==> config.mk <==
export PLATFORM = asap7
export DESIGN_NAME = lane_scroll_ctrl
export DESIGN_NICKNAME = d
export VERILOG_FILES = /design/src/rtl/lane_scroll_ctrl.sv
export SDC_FILE = /design/constraint.sdc
export NUM_CORES = 1
export LEC_CHECK = 0
export BUFFER_PORTS_ARGS = -buffer_cell BUFx2_ASAP7_75t_R
export CAP_MARGIN = 20
export CORE_MARGIN = 1.2
export CORE_UTILIZATION = 57
export CORNER = TC
export DETAILED_ROUTE_END_ITERATION = 8
export GPL_TIMING_DRIVEN = 0
export PLACE_DENSITY = 0.83
export REMOVE_ABC_BUFFERS = 1
export SLEW_MARGIN = 30
export SYNTH_ARGS = -nofsm -noshare
export SYNTH_HDL_FRONTEND = slang
export SYNTH_SLANG_ARGS = --single-unit
==> constraint.sdc <==
# times in ps, capacitances in fF
create_clock -name clk -period 604 [get_ports clk]
set_clock_uncertainty 15 [all_clocks]
set_input_delay 0 -clock clk [delete_from_list [all_inputs] [get_ports clk]]
set_output_delay 0 -clock clk [all_outputs]
set_load 1 [all_outputs]
==> src/rtl/lane_scroll_ctrl.sv <==
// Scrolling lane-marker controller: per-frame offset/speed/distance update and registered segment row bounds.
// Latency: state moves on the frame_tick cycle, segment bounds one cycle later; no backpressure (free-running).
module lane_scroll_ctrl #(
  parameter int NUM_LINES    = 6,
  parameter int LINE_LEN     = 64,
  parameter int LINE_PITCH   = 104,
  parameter int ACCEL_FRAMES = 8,
  parameter int C1_START     = 211,
  parameter int C1_END       = 214,
  parameter int C2_START     = 425,
  parameter int C2_END       = 428
) (
  input  logic        clk,
  input  logic        reset_n,
  input  logic [9:0]  pix_row,
  input  logic [9:0]  pix_col,
  input  logic        run,
  input  logic        clear,
  input  logic [2:0]  target_speed,
  output logic [9:0]  line1_r_start,
  output logic [9:0]  line1_r_end,
  output logic [9:0]  line2_r_start,
  output logic [9:0]  line2_r_end,
  output logic [9:0]  line3_r_start,
  output logic [9:0]  line3_r_end,
  output logic [9:0]  line4_r_start,
  output logic [9:0]  line4_r_end,
  output logic [9:0]  line5_r_start,
  output logic [9:0]  line5_r_end,
  output logic [9:0]  line6_r_start,
  output logic [9:0]  line6_r_end,
  output logic [9:0]  line_c1_start,
  output logic [9:0]  line_c1_end,
  output logic [9:0]  line_c2_start,
  output logic [9:0]  line_c2_end,
  output logic [2:0]  speed_act,
  output logic [15:0] distance,
  output logic        frame_tick
);

  localparam int TRACK_LEN = NUM_LINES * LINE_PITCH;
  localparam int VIS_ROWS  = 480;
  localparam int CW        = $clog2(ACCEL_FRAMES + 1);

  typedef enum logic [1:0] {IDLE, RUN, HOLD} state_t;

  state_t        state_q, state_d;
  logic [9:0]    offset_q, offset_d;
  logic [2:0]    speed_q, speed_d;
  logic [15:0]   dist_q, dist_d;
  logic [CW-1:0] cnt_q, cnt_d, cnt_inc;
  logic          row480_q, tick_q, tick_d;
  logic [9:0]    off_sum, off_wrap;
  logic [16:0]   dist_sum;
  logic [15:0]   dist_sat;
  logic [9:0]    seg_s_q [NUM_LINES];
  logic [9:0]    seg_e_q [NUM_LINES];
  logic [9:0]    seg_s_d [NUM_LINES];
  logic [9:0]    seg_e_d [NUM_LINES];
  logic          unused_pix_col;

  assign unused_pix_col = ^pix_col;

  // Start/end rows of segment idx for a given track offset; 1023 marks a fully hidden segment.
  function automatic logic [19:0] seg_calc(input logic [9:0] off, input int idx);
    logic [10:0] s;
    logic [10:0] e;
    s = 11'(off) + 11'(idx * LINE_PITCH);
    if (s >= 11'(TRACK_LEN)) s = s - 11'(TRACK_LEN);
    e = s + 11'(LINE_LEN - 1);
    if (e > 11'(TRACK_LEN - 1))
      return {10'd0, 10'(e - 11'(TRACK_LEN))};
    else if (s < 11'(VIS_ROWS))
      return {s[9:0], (e > 11'(VIS_ROWS - 1)) ? 10'(VIS_ROWS - 1) : e[9:0]};
    else
      return {10'd1023, 10'd1023};
  endfunction

  assign tick_d   = (pix_row == 10'(VIS_ROWS)) && !row480_q;
  assign off_sum  = offset_q + 10'(speed_q);
  assign off_wrap = (off_sum >= 10'(TRACK_LEN)) ? off_sum - 10'(TRACK_LEN) : off_sum;
  assign dist_sum = {1'b0, dist_q} + {14'd0, speed_q};
  assign dist_sat = dist_sum[16] ? 16'hFFFF : dist_sum[15:0];
  assign cnt_inc  = cnt_q + CW'(1);

  always_comb begin
    state_d  = state_q;
    offset_d = offset_q;
    speed_d  = speed_q;
    dist_d   = dist_q;
    cnt_d    = cnt_q;
    if (clear) begin
      state_d  = IDLE;
      offset_d = '0;
      speed_d  = '0;
      dist_d   = '0;
      cnt_d    = '0;
    end else begin
      case (state_q)
        IDLE: if (run) state_d = RUN;
        RUN: begin
          if (!run) begin
            state_d = HOLD;
            speed_d = '0;
            cnt_d   = '0;
          end else if (tick_q) begin
            // Offset and distance advance by the speed held before this tick's ramp step.
            offset_d = off_wrap;
            dist_d   = dist_sat;
            if (cnt_inc == CW'(ACCEL_FRAMES)) begin
              cnt_d = '0;
              if (speed_q < target_speed)      speed_d = speed_q + 3'd1;
              else if (speed_q > target_speed) speed_d = speed_q - 3'd1;
            end else begin
              cnt_d = cnt_inc;
            end
          end
        end
        HOLD: begin
          speed_d = '0;
          cnt_d   = '0;
          if (run) state_d = RUN;
        end
        default: state_d = IDLE;
      endcase
    end
  end

  always_comb begin
    for (int i = 0; i < NUM_LINES; i++) begin
      {seg_s_d[i], seg_e_d[i]} = seg_calc(offset_q, i);
    end
  end

  always_ff @(posedge clk or negedge reset_n) begin
    if (!reset_n) begin
      state_q  <= IDLE;
      offset_q <= '0;
      speed_q  <= '0;
      dist_q   <= '0;
      cnt_q    <= '0;
      row480_q <= 1'b0;
      tick_q   <= 1'b0;
      for (int i = 0; i < NUM_LINES; i++) begin
        {seg_s_q[i], seg_e_q[i]} <= seg_calc(10'd0, i);
      end
    end else begin
      state_q  <= state_d;
      offset_q <= offset_d;
      speed_q  <= speed_d;
      dist_q   <= dist_d;
      cnt_q    <= cnt_d;
      row480_q <= (pix_row == 10'(VIS_ROWS));
      tick_q   <= tick_d;
      for (int i = 0; i < NUM_LINES; i++) begin
        seg_s_q[i] <= seg_s_d[i];
        seg_e_q[i] <= seg_e_d[i];
      end
    end
  end

  assign line1_r_start = seg_s_q[0];
  assign line1_r_end   = seg_e_q[0];
  assign line2_r_start = seg_s_q[1];
  assign line2_r_end   = seg_e_q[1];
  assign line3_r_start = seg_s_q[2];
  assign line3_r_end   = seg_e_q[2];
  assign line4_r_start = seg_s_q[3];
  assign line4_r_end   = seg_e_q[3];
  assign line5_r_start = seg_s_q[4];
  assign line5_r_end   = seg_e_q[4];
  assign line6_r_start = seg_s_q[5];
  assign line6_r_end   = seg_e_q[5];

  assign line_c1_start = 10'(C1_START);
  assign line_c1_end   = 10'(C1_END);
  assign line_c2_start = 10'(C2_START);
  assign line_c2_end   = 10'(C2_END);

  assign speed_act  = speed_q;
  assign distance   = dist_q;
  assign frame_tick = tick_q;

endmodule
==> reports/qor.csv, run 1 <==
metric,value,unit
dieWidth,18.0,um
synth-simple-area-share,17.8,%
power_density,2980,nW/um^2
final_antenna_net_count,0,
rrSetupSlack,29,ps
whs_path_depth,7,
arrival,638,ps
post-dp-hpwl,2060,um
grt_pass1_vias,9238,
portBuffers,156,
rsz0062_at_grt,no,
routed_wl,2800,um
grt_max_degree,64,
vias_per_cell,6.73,
fillers,1242,
period_minus_slack,575,ps
hold_viol,0,
status,completed,
synth_comb_area_leader,compound AO/OA/AOI/OAI gates,
grt_first_pass_wirelength,4440,um
yosys.area_share.xor_xnor,5.67,%
hold_ws,8.71,ps
antenna_cells,0,
setup_violations,0,
required,667,ps
drive_above_1_share,33.0,%
min_from,pix_row[5],
nets,1408,
synth-adder-area-share,1.25,%
ys_seq_area_share,41.3,%
grt_usage,10.4,%
synth.avg_cell_area,0.130,um^2
dr.first_iter.drc_count,249,
die_y,18.0,um
cts_root_buf,BUFx4,
hold_class,in -> reg,
cap_violations,0,
end_kind,register,
vias,10110,
finalCritPeriodShare,95.2,%
r2r_cells,9,
cts_tree,built,
hold_path_end,row480_q$_DFF_PN0_,
drc_errors,0,
fmax,1740,MHz
p_seq_share,41.1,%
initial_utilization,57.9,%
cts_buffer_depth,2,
core_region_area,239,um^2
num_io_pins,207,
synth_area,139,um^2
crit_type,reg -> reg,
slew_headroom,33.9,%
async_flop_share,100,%
final_max_slew_viol_count,0,
wire_per_inst,1.86,um
power,0.000489,W
synth_compound_area_share,22.4,%
tightest_slew,212,ps
first_pass_iters,4,
leakage,156,nW
rows,57,
rr_startpoint,offset_q[9]$_DFFE_PN0P_,
power.switching,0.000145,W
yosys_warnings,1,
clock-sinks,151,
synth_seq_cells,151,
insertion_delay,86,ps
gp_congestion,0.555,
irDropWorstVdd,1.38,mV
crit_fanout,24,
place_area,157,um^2
power_frac_clock,52.9,%
h-tree-depth,4,
cts.clk_slew.worst_paths,17,ps
die_area,324,um^2
cp-start-kind,register,
ys.flop_type,DFFASRHQNx1,
worst_r2r_endpoint,line1_r_end[5]$_DFF_PN1_,
syn_inst,1065,
p_comb_share,6.0,%
swShare,29.6,%
overflow,0,
syn_to_final_growth,18.5,%
intPower,0.000344,W
design_area,164,um^2
cts-buffers-inserted,17,
synth_cell_types,40,
[power by group through the flow]
| stage | clock, W | combinational [W] | sequential (W) |
|---|---|---|---|
| global placement | 0 | 0.0000234 | 0.000206 |
| detailed placement | 0 | 0.0000258 | 0.000206 |
| global route | 0.000270 | 0.0000317 | 0.000201 |
| CTS | 0.000261 | 0.0000286 | 0.000201 |
| floorplan | 0 | 0.0000140 | 0.000206 |
| finish | 0.000259 | 0.0000294 | 0.000201 |
[synth_stat cells (2+ instances only)]
library cell	instances	area [um^2]
OAI21x1	23	2.68
XOR2x2	11	1.76
BUFx3	4	0.350
DFFASRHQNx1	151	57.2
AOI221x1	2	0.408
OR3x1	48	4.20
AOI211x1	7	1.22
NAND3x1	3	0.481
INVx1	186	8.14
OA211x2	17	1.98
NAND2x1	55	4.81
MAJx2	7	0.919
OR2x2	23	2.01
AOI22x1	5	0.729
OA21x2	72	7.35
AND5x1	3	0.350
XNOR2x2	38	6.09
NOR2x1	34	2.97
AND4x1	11	1.12
FAx1	4	0.816
AO21x1	118	10.3
AND2x2	41	3.59
INVx2	3	0.175
AND3x1	29	2.54
AOI21x1	17	1.98
AO22x1	6	0.787
OA22x2	8	1.17
OAI22x1	2	0.292
NOR3x1	5	0.802
AO32x1	7	0.816
OR4x1	16	1.63
BUFx2	94	6.85
AO221x1	8	1.17
[placed cells by master, fill, tap and decap left out, drive strengths merged]
cell and count:
BUF 224, INV 200, TIEHI 171, DFFASRHQN 151
AO21 119, OA21 72, NAND2 55, OR3 48
AND2 41, XNOR2 38, NOR2 34, AND3 29
OR2 24, OAI21 23, TIELO 20, AOI21 17
OA211 17, OR4 16, AND4 11, XOR2 11
AO221 8, OA22 8, AOI211 7, AO32 7
MAJ 7, AO22 6, NOR3 5, AOI22 5
FA 4, AND5 3, NAND3 3, AOI221 2
OAI22 2, CKINVDC 1
[layer usage]
layer  track usage (%)  vias to the layer above  wire length (um)  part of all wire [%]
M4                3.58                      129               323                    12
M3                23.0                      720              1490                    53
M7                   0                        -                 0                     0
M5                2.52                        0                87                   3.1
M1                   -                     3865                 -                     -
M6                   0                        0                 0                     0
M2                21.5                     5396               895                    32
[worst max-delay path, stage by stage, from the launching register on]
cell         delay [ps]
DFFASRHQNx1         146
INVx2                80
OA211x2              68
OAI21x1              32
OA21x2               37
AND2x2               23
AO221x1              81
OA22x2               45
NAND2x1               9
AO21x1               22
[flip-flops by register name, indices dropped and copies added, names as in the netlist, 9 cells and up]
signal	count
offset_q	10
line1_r_start	9
line1_r_end	10
line4_r_end	10
line2_r_end	10
distance	16
line5_r_start	9
line2_r_start	9
line6_r_end	10
line5_r_end	10
line4_r_start	9
line6_r_start	9
line3_r_end	10
line3_r_start	9
[logic make-up (layout without fill, tap and decap cells)]
logic type / Yosys count / count (layout)
and+or+nand+nor: 269 / 269
AOI/OAI and AO/OA: 293 / 293
buffers and inverters: 290 / 425
DFF: 151 / 151
other: 2 / 191
adders and majority gates: 11 / 11
xor gates and xnor gates: 49 / 49
[layout make-up]
cell class                      count  area, um^2  area share [%]
Clock buffer                       19        3.65            2.22
Clock inverter                     12        1.37           0.834
Inverter                          189        8.33            5.07
Multi-Input combinational cell    622        65.3            39.7
Sequential cell                   151        57.2            34.8
Tap cell                          114        3.32            2.02
Tie cell                          191        8.35            5.08
Timing Repair Buffer              205        16.8            10.2
[timing repair]
action	4_1_cts	5_1_grt
gates cloned	0	0
setup buffers	0	1
hold buffers	33	0
gates resized for setup	1	0
endpoints found under the setup margin	1	5
endpoints found under the hold margin	184	0
[how the worst max path moves through the flow]
stage / from / endpoint / slack [ps] / cells past startpoint
final: offset_q[9]$_DFFE_PN0P_ / line1_r_end[5]$_DFF_PN1_ / 29 / 9
after global routing: offset_q[3]$_DFFE_PN0P_ / line5_r_end[5]$_DFF_PN0_ / 16 / 9
after CTS: offset_q[7]$_DFFE_PN0P_ / line2_r_start[2]$_DFF_PN0_ / 22 / 10
after detailed placement: offset_q[9]$_DFFE_PN0P_ / line1_r_end[5]$_DFF_PN1_ / -0.1 / 9
after global placement: offset_q[4]$_DFFE_PN0P_ / line1_r_end[5]$_DFF_PN1_ / -55 / 9
after floorplan: offset_q[4]$_DFFE_PN0P_ / line1_r_end[5]$_DFF_PN1_ / 27 / 9
[per-stage QoR]
stage	utilization, %	setup slack, ps	TNS (ps)	cells
detailed placement	65.5	-0.141	-0.141	1438
CTS	68.6	21.6	0	1502
finish	68.7	29.3	0	1503
floorplan	-	26.6	0	1153
global route	68.7	15.6	0	1503
global placement	64.3	-54.7	-772	1423
(Power assumes the default switching activity.)
==> run 2: changes to the inputs <==
ABC_AREA = 1   (was unset)
PLACE_DENSITY = 0.82   (was 0.83)
SETUP_SLACK_MARGIN = 50.0   (was unset)
==> run 2 against run 1 <==
Against the previous run:
- die area grew 4.7%
- clock power is essentially flat
- critical path depth grew 5
- routed wire length shrank 2.0%
- design area grew 6.6%
- sequential share of layout area shrank 2.1 points
- non-clock buffer count grew 15
- register-to-register slack gained 41 ps
- maximum frequency grew 7.7%
==> reports/qor.csv, run 2 <==
metric,value,unit,change
slew_headroom,56.4,%,+22 points
synth_commonest_cells,"235 x INVx1, 151 x DFFASRHQNx1, 94 x NAND2x1, 79 x NOR2x1, 68 x OAI21x1",,
setup_violations,0,,unchanged
crit_type,reg -> reg,,
path_buf_inv,2,,+1
syn_to_final_growth,19.8,%,
portBuffers,156,,unchanged
wire_per_inst,1.71,um,-8.1%
cts_tree,built,,
cap_violations,0,,unchanged
first_pass_iters,4,,unchanged
synth_area_leaders,"DFFASRHQNx1 39%, INVx1 7.0%, XOR2x2 6.4%",,
crit_fanout,6,,-75%
synth_area,146,um^2,+5.4%
use_m2,21.9,%,+0.34 points
end_kind,register,,
place_inst,1512,,+5.1%
ys_seq_area_share,39.2,%,-2.1 points
synth_seq_cells,151,,unchanged
use_m4,3.39,%,-0.19 points
grt_max_degree,62,,-3.1%
cts.clk_slew.worst_paths,18,ps,about the same
nets,1506,,+7.0%
crit_path_max_incr_delay,81,ps,-65 ps
drive_above_1_share,32.5,%,-0.56 points
final_core_util,70.2,%,+1.5 points
syn_inst,1123,,+5.4%
drc_errors,0,,unchanged
yosysMostFrequentCell,INVx1,,
core_region_area,249,um^2,+4.2%
post-dp-hpwl,2070,um,+0.82%
gr-usage-m3,20.6,%,-2.5 points
irDropWorstVdd,1.63,mV,+18%
cts_root_buf,BUFx4,,
synth_cell_types,42,,+5.0%
arrival,584,ps,-54 ps
yosysTopAreaCell,DFFASRHQNx1,,
clock-sinks,151,,unchanged
yosys_warnings,1,,unchanged
final_antenna_net_count,0,,unchanged
required,654,ps,-13 ps
cts_buffer_depth,2,,unchanged
finalCritPeriodShare,88.4,%,-6.8 points
die_y,18.4,um,+2.3%
place_area,164,um^2,+4.5%
final_common_cell,INVx1,,
ys.flop_type,DFFASRHQNx1,,
fin_cells,1603,,+6.7%
antenna_cells,0,,unchanged
rsz0062_at_grt,no,,
initial_utilization,58.6,%,+0.65 points
grt_usage,9.86,%,-0.56 points
final_max_slew_viol_count,0,,unchanged
async_flop_share,100,%,unchanged
overflow,0,,unchanged
die_area,339,um^2,+4.7%
tightest_slew,140,ps,-72.0 ps
vias_per_cell,6.29,,-6.5%
h-tree-depth,4,,unchanged
gp_congestion,0.558,,+0.59%
dr.first_iter.drc_count,269,,+8.0%
power_density,2900,nW/um^2,-2.7%
cp-start-kind,register,,
vias,10080,,-0.30%
hold_viol,0,,unchanged
rows,58,,+1.8%
cpMaxStageDelayCell,DFFASRHQNx1,,
num_io_pins,207,,unchanged
cp_cell_sequence,"BUFx3, NAND3x2, NAND2x2, XOR2x2, OAI21x1, NAND3x1, AOI21x1, AOI21x1, NAND2x2, OAI21x1, INVx1, AOI21x1, OR2x6, NAND2x2",,
insertion_delay,86,ps,about the same
hold_class,in -> reg,,
synth_top_area_share,39.2,%,-2.1 points
leakage,166,nW,+6.6%
status,completed,,
final_cell_mix,"232 x INVx1, 187 x BUFx2, 171 x TIEHIx1, 151 x DFFASRHQNx1, 94 x NAND2x1",,
fillers,1292,,+4.0%
cpLargestDelayFamily,compound AO/OA/AOI/OAI gates,,
busiest_layer,M2,,
grt_pass1_vias,9524,,+3.1%
routed_wl,2740,um,-2.0%
grt_first_pass_wirelength,4500,um,+1.2%
largest_reg_flops,16,,unchanged
cts-buffers-inserted,17,,unchanged
dieWidth,18.4,um,+2.3%
period_minus_slack,534,ps,-41.0 ps
synth.avg_cell_area,0.130,um^2,about the same
design_area,175,um^2,+6.6%
fmax,1870,MHz,+7.7%
[run 2: changes by cell type in the layout (fill, tap and decap cells not counted), moves of 22 or more]
| cell | delta |
|---|---|
| XNOR2x2 | -32 |
| NAND2x2 | +22 |
| OR3x1 | -35 |
| INVx1 | +47 |
| AOI21x1 | +35 |
| NOR2x1 | +45 |
| NAND2x1 | +39 |
| AO21x1 | -70 |
| OAI21x1 | +45 |
| XOR2x2 | +47 |
[run 2: per-layer routing]
metal	up-vias	routed length, um
M3	636	1410
M2	5398	948
M4	107	309
M5	0	78
M7	-	0
M1	3939	-
M6	0	0
[run 2: area by class of cell]
type	instances	area [um^2]	share of cell area (%)
Timing Repair Buffer	220	17.9	10.2
Inverter	251	11.3	6.45
Multi-Input combinational cell	643	70.9	40.5
Clock inverter	14	2.67	1.52
Sequential cell	151	57.2	32.7
Tie cell	191	8.35	4.77
Tap cell	116	3.38	1.93
Clock buffer	17	3.37	1.92
[run 2: worst paths after layout]
kind | start | end | slack [ps] | cells after the start
max | offset_q[3]$_DFFE_PN0P_ | line4_r_end[2]$_DFF_PN1_ | 70 | 14
min | target_speed[2] | speed_act[1]$_DFFE_PN0P_ | 3 | 6
max reg2reg | offset_q[3]$_DFFE_PN0P_ | line4_r_end[2]$_DFF_PN1_ | 70 | 14
min reg2reg | cnt_q[0]$_DFFE_PN0P_ | cnt_q[0]$_DFFE_PN0P_ | 52 | 1
max in group asynchronous | reset_n | line4_r_end[6]$_DFF_PN1_ | 426 | 9
min in group asynchronous | reset_n | line4_r_end[8]$_DFF_PN1_ | 16 | 8
[run 2: tightest hold or removal path, stage by stage]
cell and delay, ps:
BUFx2 15, OAI22x1 9, OA21x2 26, XOR2x2 26
XOR2x2 24, AO21x1 19
[run 2: logic make-up (layout without fill, tap and decap cells)]
group,Yosys count,count (layout),synth area share [%]
DFF,151,151,39.2
and+or+nand+nor,307,307,20.8
adders and majority gates,4,4,0.559
AOI/OAI and AO/OA,267,267,20.0
buffers and inverters,327,502,12.3
xor gates and xnor gates,65,65,7.14
other,2,191,0.0599
[run 2: power breakdown]
part | internal [W] | switching, W | leakage, nW
clock network | 0.000130 | 0.000130 | 6.74
logic | 0.0000163 | 0.0000258 | 134
registers | 0.000202 | 0.00000299 | 25.5
total | 0.000348 | 0.000159 | 166
[run 2: stage by stage]
stage | TNS, ps | setup slack [ps] | total power (W) | hold WS [ps]
2_1_floorplan | 0 | 23.2 | 0.000234 | -41.7
5_1_grt | 0 | 51.1 | 0.000522 | 3.28
4_1_cts | 0 | 60.4 | 0.000508 | 1.49
6_report | 0 | 70.3 | 0.000507 | 3.44
3_5_place_dp | -110 | -15.1 | 0.000248 | -3.02
3_3_place_gp | -72.3 | -18.7 | 0.000246 | 8.36
[run 2: repair_timing]
item,4_1_cts,5_1_grt
hold buffers,32,1
hold endpoints to repair,185,1
setup buffers,19,8
pin swaps,1,2
cloned,0,0
endpoints found under the setup margin,96,29
